===== config.mk =====
export PLATFORM = asap7
export DESIGN_NAME = button_bounce_emu
export DESIGN_NICKNAME = d
export VERILOG_FILES = /design/src/rtl/button_bounce_emu.sv
export SDC_FILE = /design/constraint.sdc
export NUM_CORES = 1
export LEC_CHECK = 0
export ABC_AREA = 1
export BUFFER_PORTS_ARGS = -buffer_cell BUFx3_ASAP7_75t_R
export CAP_MARGIN = 20
export CELL_PAD_IN_SITES_DETAIL_PLACEMENT = 1
export CELL_PAD_IN_SITES_GLOBAL_PLACEMENT = 1
export CORE_ASPECT_RATIO = 0.5
export CORE_MARGIN = 2.5
export CORE_UTILIZATION = 25
export CORNER = TC
export DETAILED_ROUTE_END_ITERATION = 7
export GPL_TIMING_DRIVEN = 0
export PLACE_DENSITY_LB_ADDON = 0.1
export SLEW_MARGIN = 20
export SYNTH_ARGS = -nofsm -noshare
export SYNTH_HDL_FRONTEND = slang
export SYNTH_SLANG_ARGS = --single-unit

===== constraint.sdc =====
# times in ps, capacitances in fF
create_clock -name clk -period 525 [get_ports clk]
set_input_delay 105 -clock clk [delete_from_list [all_inputs] [get_ports clk]]
set_output_delay 105 -clock clk [all_outputs]
set_load 5 [all_outputs]

===== src/rtl/button_bounce_emu.sv =====
// Pushbutton contact-bounce emulator driven by a free-running Galois LFSR.
// Define BOUNCE_STATS_EN to add the edge_count / req_count statistics outputs.
module button_bounce_emu #(
  parameter int unsigned       LFSR_W        = 16,
  parameter logic [LFSR_W-1:0] SEED          = 16'hACE1,
  parameter int unsigned       BOUNCE_K_W    = 3,
  parameter int unsigned       SEG_W         = 8,
  parameter int unsigned       STABLE_CYCLES = 1000
) (
  input  logic              clk,
  input  logic              rst_n,
  input  logic              press_req,
  input  logic              release_req,
  input  logic              seed_load,
  input  logic [LFSR_W-1:0] seed_in,
  output logic              btn_out,
  output logic              busy,
  output logic              done,
  output logic [LFSR_W-1:0] lfsr_q
`ifdef BOUNCE_STATS_EN
  ,
  output logic [15:0]       edge_count,
  output logic [7:0]        req_count
`endif
);

  localparam int unsigned       TGL_W     = BOUNCE_K_W + 1;
  localparam int unsigned       SETTLE_W  = $clog2(STABLE_CYCLES + 1);
  localparam logic [LFSR_W-1:0] POLY_MASK = LFSR_W'(16'hB400);

  typedef enum logic [1:0] {
    IDLE   = 2'd0,
    BOUNCE = 2'd1,
    SETTLE = 2'd2
  } state_t;

  state_t              state, state_nxt;
  logic [TGL_W-1:0]    toggles_left, toggles_nxt;
  logic [SEG_W-1:0]    seg_cnt, seg_nxt, seg_init;
  logic [SETTLE_W-1:0] settle_cnt, settle_nxt;
  logic [LFSR_W-1:0]   lfsr_step, lfsr_nxt;
  logic                btn_nxt, busy_nxt, done_nxt, accept;

  assign lfsr_step = lfsr_q[0] ? ((lfsr_q >> 1) ^ POLY_MASK) : (lfsr_q >> 1);
  // Odd segment length keeps the reload value nonzero (1..255 cycles).
  assign seg_init  = {lfsr_q[LFSR_W-1 -: SEG_W-1], 1'b1};

  // State and datapath registers.
  always_ff @(posedge clk or negedge rst_n) begin
    if (!rst_n) begin
      state        <= IDLE;
      lfsr_q       <= SEED;
      toggles_left <= '0;
      seg_cnt      <= '0;
      settle_cnt   <= '0;
      btn_out      <= 1'b0;
      busy         <= 1'b0;
      done         <= 1'b0;
    end else begin
      state        <= state_nxt;
      lfsr_q       <= lfsr_nxt;
      toggles_left <= toggles_nxt;
      seg_cnt      <= seg_nxt;
      settle_cnt   <= settle_nxt;
      btn_out      <= btn_nxt;
      busy         <= busy_nxt;
      done         <= done_nxt;
    end
  end

  // Next-state and output logic.
  always_comb begin
    state_nxt   = state;
    toggles_nxt = toggles_left;
    seg_nxt     = seg_cnt;
    settle_nxt  = settle_cnt;
    btn_nxt     = btn_out;
    done_nxt    = 1'b0;
    accept      = 1'b0;
    lfsr_nxt    = lfsr_step;

    case (state)
      IDLE: begin
        if (seed_load) begin
          lfsr_nxt = (seed_in == '0) ? SEED : seed_in;
        end
        accept = (press_req && !btn_out) || (release_req && btn_out);
        if (accept) begin
          toggles_nxt = {lfsr_q[BOUNCE_K_W-1:0], 1'b1};
          seg_nxt     = seg_init;
          state_nxt   = BOUNCE;
        end
      end

      BOUNCE: begin
        if (seg_cnt == SEG_W'(1)) begin
          btn_nxt     = !btn_out;
          toggles_nxt = toggles_left - TGL_W'(1);
          seg_nxt     = seg_init;
          if (toggles_left == TGL_W'(1)) begin
            state_nxt  = SETTLE;
            settle_nxt = SETTLE_W'(STABLE_CYCLES);
          end
        end else begin
          seg_nxt = seg_cnt - SEG_W'(1);
        end
      end

      SETTLE: begin
        settle_nxt = settle_cnt - SETTLE_W'(1);
        if (settle_cnt == SETTLE_W'(1)) begin
          done_nxt  = 1'b1;
          state_nxt = IDLE;
        end
      end

      default: begin
        state_nxt = IDLE;
      end
    endcase

    busy_nxt = (state_nxt != IDLE);
  end

`ifdef BOUNCE_STATS_EN
  logic toggle;
  assign toggle = btn_nxt ^ btn_out;

  // Saturating edge counter and wrapping accepted-request counter.
  always_ff @(posedge clk or negedge rst_n) begin
    if (!rst_n) begin
      edge_count <= '0;
      req_count  <= '0;
    end else begin
      if (toggle && (edge_count != 16'hFFFF)) begin
        edge_count <= edge_count + 16'd1;
      end
      if (accept) begin
        req_count <= req_count + 8'd1;
      end
    end
  end
`endif

endmodule


==> metrics.txt, run 1 <==
status=complete, no violations; Root Buffer=BUFx4; Setup CP Type=reg2out; Critical Path Start=lfsr_q[0]; post-synthesis compound-gate area fraction=19.8%; Final Skew=a little over 3 ps; Crit. End Element=output port; R2R Path Start=state[1]; Post-Synthesis Cells=280; Max-slew headroom=approximately half; Finish-stage setup viols=0; clock latency on the worst-skew pair=58 ps; synth unique cells=27; CP Data Required Time=around 420 ps; switching power=approximately 0.00023 W; Post-CTS Resized=0; ANT nets after route=0; path type of the worst min-delay path=reg2reg; WP data arrival=198 ps; Period Utilization, post-route=57.7%; Tot GR Track Use=3.48%; min setup slack post-route=222 ps; Vias=between 2000 and 3000; Simple-Gate Fraction of Synth Area=between 20% and 30%; MaxCap Viol Count=0; post-synthesis sequential area ratio=42.7%; fraction of layout cells with a size suffix above 1=27.4%; Tmin final=approximately 300 ps; wirelength, routed=858 µm; drt drc=0; postcts setup bufs=0; die extent in y=13.7 µm; GRT overflow=0; Port Buffers=39; reg2reg end=seg_cnt[6]; RSZ-0062 raised after global routing=no; post-DR vias/cell=5.84; fill count=832; Ports=40; number of synthesis warnings=1; worst setup path endpoint=lfsr_q[0]; Inserted Diodes=0; post-detailed-route wirelength per cell=between 1.5 and 2 µm; XOR/XNOR Fraction of Synth Area=5.46%; Placed Cells incl. Taps=423; P per Cell Area=11800 nW/µm²; Pre-Repair DR Iteration Count=4; crit-path max FO=5; fmax=3300 MHz; Tightest Pin Transition=between 150 and 200 ps; initial detailed-routing violation count=35; crit start category=flip-flop; H-Tree Depth=2; Hold Vio Cnt, Final=0; Die ar.=309 µm²; total clock sinks=43; most frequent cells in the layout=INVx1 (43), DFFASRHQNx1 (43), TIEHIx1 (43); CTS tree=built; multi-input logic area=18.9 µm²; Final Slew Violations=0; Comb pwr share=53.6%; Sw Ratio=42.1%; PnR Total Power=0.000543 W; sequential share of power=34.5%; Mean Syn Cell Area=roughly 0.14 µm²; gpl congestion=0.505; final cell count without fillers=431; Die Width=22.5 µm; Synth Register Bits=43; internal reg-to-reg setup slack=241 ps; cts hold-fix bufs=0; largest family of logic cells by synthesized area=simple AND/OR/NAND/NOR gates; Clk pwr share=11.8%; setup_tns=0 ps; Initial Utilization=around a quarter; DPL Wire Length=683 µm; Final Core Density=31.7%; row cnt=31; Worst-path clk slew=25 ps; area of the core=about 150 µm²; Clock Path Buffers=2; pin count of the biggest net entering global routing=44; TritonCTS buffer count=5; VDD IR max=about 1.9 mV; first-pass GRT wire length=about 1400 µm; pre-CTS setup slack=223 ps; Reg2Reg Depth=7; synth-to-layout area growth=20.9%; Mapped Area=approximately 38 µm²; sequential cell area=16.3 µm²; Layout Nets=389; Pleak=33.3 nW; adder-cell share of the synthesized area=0%; vias in the first global route=between 2000 and 3000; internal power=0.000314 W
==> through the flow <==
step | instance area, µm² | hold slack (ps)
5_1_grt | 46.1 | 59.5
3_5_place_dp | 45.2 | 57.6
6_report | 46.1 | 56.1
4_1_cts | 46.1 | 56.6
2_1_floorplan | 40.0 | 55.5
3_3_place_gp | 45.2 | 57.5
==> registers in the layout, summed over array words and instances, names as in the netlist <==
signal / cells
btn_out: 1
settle_cnt: 10
toggles_left: 4
done: 1
lfsr_q: 16
state: 2
seg_cnt: 8
busy: 1
==> synthesized netlist by cell type <==
library cell,number,share of area (%)
DFFASRHQNx1,43,43
INVx1,43,4.9
NOR2x1,39,8.9
OAI21x1,25,7.6
NAND2x1,20,4.6
AO21x1,19,4.4
AOI21x1,17,5.2
XOR2x2,11,4.6
AND2x2,10,2.3
INVx2,7,1.1
NAND2x2,7,2.7
OR4x1,6,1.6
AND3x1,4,0.92
BUFx2,4,0.76
OAI22x1,4,1.5
BUFx3,3,0.69
OA21x2,3,0.80
OR3x1,3,0.69
NOR2x2,2,0.76
NOR3x1,2,0.84
XNOR2x2,2,0.84
AND2x4,1,0.38
AND4x2,1,0.31
AO21x2,1,0.27
INVx4,1,0.23
OR2x2,1,0.23
TIEHIx1,1,0.11
==> how the worst min path moves through the flow <==
stage                    end  cells after the start  slack [ps]          start
2_1_floorplan  settle_cnt[3]                      1          55  settle_cnt[3]
3_3_place_gp   settle_cnt[3]                      1          58  settle_cnt[3]
3_5_place_dp   settle_cnt[3]                      1          58  settle_cnt[3]
4_1_cts        settle_cnt[3]                      1          57  settle_cnt[3]
5_1_grt        settle_cnt[3]                      1          59  settle_cnt[3]
6_report       settle_cnt[3]                      1          56  settle_cnt[3]
==> power groups by stage <==
| stage | Combinational, W | Sequential [W] | Clock [W] |
|---|---|---|---|
| 2_1_floorplan | 0.000240 | 0.000184 | 0 |
| 3_3_place_gp | 0.000293 | 0.000190 | 0 |
| 3_5_place_dp | 0.000295 | 0.000191 | 0 |
| 4_1_cts | 0.000296 | 0.000189 | 0.0000661 |
| 5_1_grt | 0.000308 | 0.000192 | 0.0000686 |
| 6_report | 0.000291 | 0.000188 | 0.0000642 |
==> per-layer routing <==
metal  track usage [%]  vias to the layer above  part of all wire, %  wire, µm
M7                   0                        -                    0         0
M6                   0                        0                    0         0
M5               0.853                        2                  2.4        21
M4                2.26                       26                   10        87
M3                6.80                       70                   48       414
M2                7.07                     1408                   39       334
M1                   -                     1009                    -         -
==> cells by family after synthesis <==
| logic type | Yosys count |
|---|---|
| AND/OR/NAND/NOR | 96 |
| XOR/XNOR | 13 |
| AO/OA/AOI/OAI | 69 |
| other | 1 |
| buffers and inverters | 58 |
| flip-flops | 43 |
==> final cells by class <==
cell class / instances / share of cell area [%]
tap: 62 / 3.92
multi-input combinational: 178 / 40.9
inverter: 51 / 5.15
tie: 43 / 4.08
buffer: 7 / 1.20
clock buffer: 8 / 2.02
sequential: 43 / 35.3
timing repair buffer: 39 / 7.39
==> worst max-delay path: stages, from the launching register on <==
cell and delay [ps]:
DFFASRHQNx1 85, INVx1 25, BUFx3 29
(Power assumes the default switching activity.)
==> run 2: changes to the inputs <==
Clock period 525 ps to 265 ps, I/O delays scaled along.
==> run 2 against run 1 <==
Via count is 2.3% higher. Worst hold slack worse by 47 ps. Setup slack worse by 210 ps. Critical endpoint unchanged.
==> metrics.txt, run 2 (synthesized netlist as in run 1, its figures left out) <==
Post-DP Area=45.2 µm² (unchanged); Finish-stage setup viols=0 (unchanged); TritonCTS buffer count=5 (unchanged); sequential share of power=32.8% (was 34.5%); Tmin final=251 ps; Clock Path Buffers=2 (unchanged); Final Skew=3.01 ps (was 3.09 ps); Die Width=22.5 µm (unchanged); ANT nets after route=0 (unchanged); synth-to-layout area growth=24.1% (was 20.9%); Initial Utilization=26.2% (unchanged); Ports=40 (unchanged); Period Utilization, post-route=94.8%; reg2reg end=settle_cnt[6] (was seg_cnt[6]); Worst-path clk slew=25 ps (about the same); Clk pwr share=11.6% (was 11.8%); initial detailed-routing violation count=44 (was 35); H-Tree Depth=2 (unchanged); RSZ-0062 raised after global routing=no (unchanged); Crit. End Element=output port (unchanged); Setup CP Type=reg2out (unchanged); fill count=844 (was 832); Root Buffer=BUFx4 (unchanged); Pleak=35.4 nW (was 33.3 nW); Reg2Reg Depth=8 (was 7); P per Cell Area=23300 nW/µm² (was 11800 nW/µm²); worst hold margin=9.25 ps (was 56.1 ps); WP data arrival=198 ps (about the same); Tot GR Track Use=3.50% (was 3.48%); CP Data Required Time=212 ps (was 420 ps); pin count of the biggest net entering global routing=44 (unchanged); post-detailed-route wirelength per cell=1.95 µm (was 1.99 µm); status=complete, no violations (unchanged); total clock sinks=43 (unchanged); path type of the worst min-delay path=in2async (was reg2reg); max reg flops=16 (unchanged); Placed Cells incl. Taps=423 (unchanged); MaxCap Viol Count=0 (unchanged); Critical Path Start=lfsr_q[0] (unchanged); fraction of layout cells with a size suffix above 1=30.4% (was 27.4%); Inserted Diodes=0 (unchanged); Port Buffers=39 (unchanged); Vias=2573 (was 2515); Die ar.=309 µm² (unchanged); worst setup path endpoint=lfsr_q[0] (unchanged); Tightest Pin Transition=160 ps (was 161 ps); crit start category=flip-flop (unchanged); area of the core=146 µm² (unchanged); Layout Nets=401 (was 389); internal power=0.000644 W (was 0.000314 W); Comb pwr share=55.7% (was 53.6%); drt drc=0 (unchanged); Sw Ratio=41.7% (was 42.1%); crit-path max FO=5 (unchanged); final cell count without fillers=443 (was 431); M3 wire len=419 µm (was 414 µm); most common cell after layout, fill and taps aside=BUFx3; fmax=around 4000 MHz; gpl congestion=0.505 (unchanged); GRT overflow=0 (unchanged); post-DR vias/cell=5.81 (was 5.84); Max-slew headroom=49.9% (was 49.8%); VDD IR max=3.99 mV (was 1.88 mV); top flop regs=lfsr_q x16, settle_cnt x10, seg_cnt x8 (unchanged); row cnt=31 (unchanged); M4 WL=84 µm (was 87 µm); wirelength, routed=864 µm (was 858 µm); die extent in y=13.7 µm (unchanged); Final Slew Violations=0 (unchanged); R2R Path Start=seg_cnt[1] (was state[1]); switching power=0.000460 W (was 0.000229 W); Pre-Repair DR Iteration Count=4 (unchanged); CTS tree=built (unchanged); post-route cell area=47.3 µm² (was 46.1 µm²); first-pass GRT wire length=1380 µm (was 1370 µm); WL M2=336 µm (was 334 µm); Reg with most FFs=lfsr_q (unchanged); internal reg-to-reg setup slack=16 ps (was 241 ps); Hold Vio Cnt, Final=0 (unchanged); DPL Wire Length=683 µm (unchanged); most frequent cells in the layout=BUFx3 (55), DFFASRHQNx1 (43), TIEHIx1 (43) (was INVx1 (43), DFFASRHQNx1 (43), TIEHIx1 (43)); Final Core Density=32.5% (was 31.7%); vias in the first global route=2637 (was 2615); clock latency on the worst-skew pair=58 ps (about the same)
## run 2: cell count changes in the layout (fill, tap and decap cells not counted), sizes merged
cell,delta
BUF,+12
## run 2: worst min-delay path by stage
| stage | end | depth (start not counted) | start |
|---|---|---|---|
| after floorplan | lfsr_q[0] | 0 | rst_n |
| after global placement | settle_cnt[3] | 1 | settle_cnt[3] |
| after detailed placement | settle_cnt[3] | 1 | settle_cnt[3] |
| after CTS | lfsr_q[4] | 2 | seed_in[4] |
| after global routing | lfsr_q[4] | 2 | seed_in[4] |
| final | settle_cnt[1] | 1 | rst_n |
## run 2: per-layer routing
metal  part of all wire, %  global-route usage (%)
M4                     9.7                    2.25
M3                      48                    6.84
M5                     2.7                   0.879
M7                       0                       0
M2                      39                    7.11
M6                       0                       0
## run 2: critical path, cell delays in order (launching register included)
cell         delay (ps)
DFFASRHQNx1          85
INVx1                25
BUFx3                29
## run 2: timing repair
action	4_1_cts	5_1_grt
hold buffers	0	0
setup endpoints to repair	11	16
gates resized for setup	0	4
endpoints found under the hold margin	0	0
setup buffers	6	6
pin swaps	0	6
## run 2: metrics by stage
step	setup TNS [ps]	setup slack, ps	total power [W]
4_1_cts	0	0.515	0.00111
3_3_place_gp	-96.7	-18.6	0.000957
2_1_floorplan	0	7.45	0.000839
3_5_place_dp	-128	-22.6	0.000964
6_report	0	13.9	0.00110
5_1_grt	0	0.493	0.00116
## run 2: power by group through the flow
stage / sequential, W / combinational [W] / clock (W)
final: 0.000361 / 0.000614 / 0.000128
after floorplan: 0.000365 / 0.000475 / 0
after CTS: 0.000364 / 0.000614 / 0.000131
after detailed placement: 0.000379 / 0.000585 / 0
after global routing: 0.000370 / 0.000650 / 0.000136
after global placement: 0.000377 / 0.000580 / 0
## run 2: cell type report
cell class	instances	area [µm²]	area share, %
tap	62	1.81	3.82
sequential	43	16.3	34.4
clock buffer	8	0.933	1.97
multi-input combinational	178	19.0	40.1
timing repair buffer	51	4.46	9.42
tie	43	1.88	3.97
buffer	7	0.569	1.20
inverter	51	2.39	5.05
==> run 3: changes to the inputs <==
Settings changed: ABC_AREA 1 to default.
==> run 3 against run 2 <==
Via count shrank 2.1%. Synthesized cell count fell by 17%. The flow now finishes with violations (setup timing). Non-clock buffer count increased by 2. Critical path type is now reg2reg.
==> metrics.txt, run 3 <==
most common cell after layout, fill and taps aside=BUFx3 (unchanged); Synth Register Bits=43 (unchanged); number of synthesis warnings=1 (unchanged); crit start category=flip-flop (unchanged); clock latency on the worst-skew pair=59 ps (was 58 ps); worst hold margin=8.52 ps (was 9.25 ps); path type of the worst min-delay path=in2async (unchanged); first-pass GRT wire length=1380 µm (about the same); fmax=3580 MHz (was 3980 MHz); RSZ-0062 raised after global routing=yes (was no); final cell count without fillers=391 (was 443); Vias=2519 (was 2573); Port Buffers=39 (unchanged); Placed Cells incl. Taps=371 (was 423); PnR Total Power=0.000822 W (was 0.00110 W); sequential cell area=16.3 µm² (unchanged); fraction of layout cells with a size suffix above 1=39.9% (was 30.4%); Root Buffer=BUFx4 (unchanged); most frequent cells in the layout=BUFx3 (50), DFFASRHQNx1 (43), TIEHIx1 (43) (was BUFx3 (55), DFFASRHQNx1 (43), TIEHIx1 (43)); post-detailed-route wirelength per cell=2.27 µm (was 1.95 µm); violated checks=setup timing; max reg flops=16 (unchanged); Setup CP Type=reg2reg (was reg2out); pin count of the biggest net entering global routing=44 (unchanged); gpl congestion=0.522 (was 0.505); total clock sinks=43 (unchanged); Reg2Reg Depth=7 (was 8); DPL Wire Length=655 µm (was 683 µm); Layout Nets=353 (was 401); Period Utilization, post-route=105% (was 94.8%); Finish-stage setup viols=16 (was 0); Synth async-reset ratio=100% (unchanged); reg2reg end=settle_cnt[6] (unchanged); P per Cell Area=18900 nW/µm² (was 23300 nW/µm²); CTS tree=built (unchanged); WP data arrival=322 ps (was 198 ps); GRT overflow=0 (unchanged); Post-DP Area=41.0 µm² (was 45.2 µm²); Commonest cells post-synth=DFFASRHQNx1 (43), INVx1 (38), OA21x2 (15) (was DFFASRHQNx1 (43), INVx1 (43), NOR2x1 (39)); status=finished with violations (was complete, no violations); multi-input logic area=15.3 µm² (was 19.0 µm²); wirelength, routed=889 µm (was 864 µm); VDD IR max=5.10 mV (was 3.99 mV); Pre-Repair DR Iteration Count=3 (was 4); sequential share of power=38.4% (was 32.8%); Comb pwr share=46.5% (was 55.7%); initial detailed-routing violation count=54 (was 44); Post-Synthesis Cells=232 (was 280); Reg with most FFs=lfsr_q (unchanged); Mapped Area=34.0 µm² (was 38.2 µm²); Tmin final=280 ps (was 251 ps); die extent in y=13.2 µm (was 13.7 µm); Synth top area share=48.0% (was 42.7%); H-Tree Depth=2 (unchanged); post-route cell area=43.6 µm² (was 47.3 µm²); Crit. End Element=flip-flop (was output port); vias in the first global route=2457 (was 2637); post-DR vias/cell=6.44 (was 5.81); synth unique cells=34 (was 27); switching power=0.000314 W (was 0.000460 W); R2R Path Start=seg_cnt[4] (was seg_cnt[1]); row cnt=29 (was 31); Tightest Pin Transition=157 ps (was 160 ps); prevailing post-synth register cell=DFFASRHQNx1 (unchanged); Tot GR Track Use=3.78% (was 3.50%); min setup slack post-route=-14.5 ps (was 13.9 ps); Ports=40 (unchanged); count leader, synth=DFFASRHQNx1; Final Slew Violations=0 (unchanged); area of the core=129 µm² (was 146 µm²); area leader, netlist=DFFASRHQNx1 (unchanged); Clock Path Buffers=2 (unchanged); Pleak=37.0 nW (was 35.4 nW); Sw Ratio=38.2% (was 41.7%); Die ar.=284 µm² (was 309 µm²); internal reg-to-reg setup slack=-15 ps (was 16 ps); Initial Utilization=26.4% (was 26.2%); ANT nets after route=0 (unchanged); top flop regs=lfsr_q x16, settle_cnt x10, seg_cnt x8 (unchanged); largest cells by area after synthesis=DFFASRHQNx1 (48%), INVx1 (4.9%), OA21x2 (4.5%) (was DFFASRHQNx1 (43%), NOR2x1 (8.9%), OAI21x1 (7.6%)); Worst-path clk slew=28 ps (was 25 ps); Final Skew=3.85 ps (was 3.01 ps); internal power=0.000508 W (was 0.000644 W); Max-slew headroom=51.0% (was 49.9%); Die Width=21.5 µm (was 22.5 µm); setup_tns=-138 ps (was 0 ps); Inserted Diodes=0 (unchanged); TritonCTS buffer count=5 (unchanged); MaxCap Viol Count=0 (unchanged); post-synthesis sequential area ratio=48.0% (was 42.7%); drt drc=0 (unchanged); Clk pwr share=15.1% (was 11.6%); crit-path max FO=6 (was 5); Mean Syn Cell Area=0.146 µm² (was 0.136 µm²); Hold Vio Cnt, Final=0 (unchanged); fill count=743 (was 844); synth-to-layout area growth=28.3% (was 24.1%); CP Data Required Time=307 ps (was 212 ps)
-- run 3: cell count changes in the layout (fill, tap and decap cells not counted), sizes merged, moves of 9 or more --
| cell | before | now |
|---|---|---|
| OA21 | 3 | 15 |
| AND3 | 4 | 13 |
| INV | 51 | 40 |
| AO21 | 20 | 11 |
| NAND2 | 27 | 9 |
| OR2 | 1 | 10 |
| AOI21 | 17 | 3 |
| OAI21 | 25 | 7 |
| NOR2 | 41 | 5 |
| OA22 | 0 | 10 |
-- run 3: how the worst max path moves through the flow --
stage	end	cells after the start	from	slack, ps
after floorplan	settle_cnt[6]	7	seg_cnt[1]	-8
after global placement	settle_cnt[5]	7	seg_cnt[1]	-25
after detailed placement	settle_cnt[6]	7	seg_cnt[1]	-24
after CTS	settle_cnt[6]	7	seg_cnt[4]	-16
after global routing	settle_cnt[5]	7	seg_cnt[4]	-20
final	settle_cnt[6]	7	seg_cnt[4]	-15
-- run 3: final cells by class --
type                            count  area share [%]
Sequential cell                    43            37.4
Multi-Input combinational cell    141            35.2
Timing Repair Buffer               51            11.0
Tie cell                           43            4.32
Inverter                           38            3.92
Tap cell                           58            3.88
Buffer                              9            2.21
Clock buffer                        6            1.64
Clock inverter                      2           0.402
-- run 3: metal layers --
| layer | wire length [µm] | track usage [%] |
|---|---|---|
| M2 | 409 | 9.17 |
| M5 | 40 | 1.31 |
| M6 | 0 | 0 |
| M7 | 0 | 0 |
| M3 | 400 | 6.93 |
| M4 | 39 | 0.981 |
-- run 3: timing repair --
item	CTS	global route
hold buffers	0	0
endpoints found under the hold margin	0	0
pin swaps	8	4
setup endpoints to repair	19	22
setup buffers	10	2
gates resized for setup	10	0
-- run 3: worst max-delay path: stages (launching register included) --
cell and delay (ps):
DFFASRHQNx1 73, AND4x1 35, AND5x1 47, BUFx6f 23, AND3x4 28, BUFx12f 19, OR3x1 15, OA21x2 21
-- run 3: power groups by stage --
stage,clock network [W],logic (W),registers (W)
floorplan,0,0.000263,0.000318
global placement,0,0.000360,0.000328
detailed placement,0,0.000362,0.000328
CTS,0.000128,0.000381,0.000317
global route,0.000133,0.000403,0.000321
finish,0.000124,0.000382,0.000315
-- run 3: through the flow --
step | setup WS, ps | utilization, %
finish | -14.5 | 33.9
global route | -20.4 | 33.9
CTS | -16.1 | 33.7
detailed placement | -24.2 | 31.9
global placement | -25.2 | 31.9
floorplan | -8.33 | -
-- run 3: logic make-up (layout without fill, tap and decap cells) --
group                     after synthesis  in the layout  share of synthesized area [%]
and+or+nand+nor                        72             72                           19.8
xor gates and xnor gates                6              6                           2.83
AOI/OAI and AO/OA                      63             63                           21.9
buffers and inverters                  47            106                           7.26
DFF                                    43             43                           48.0
other                                   1             43                          0.129
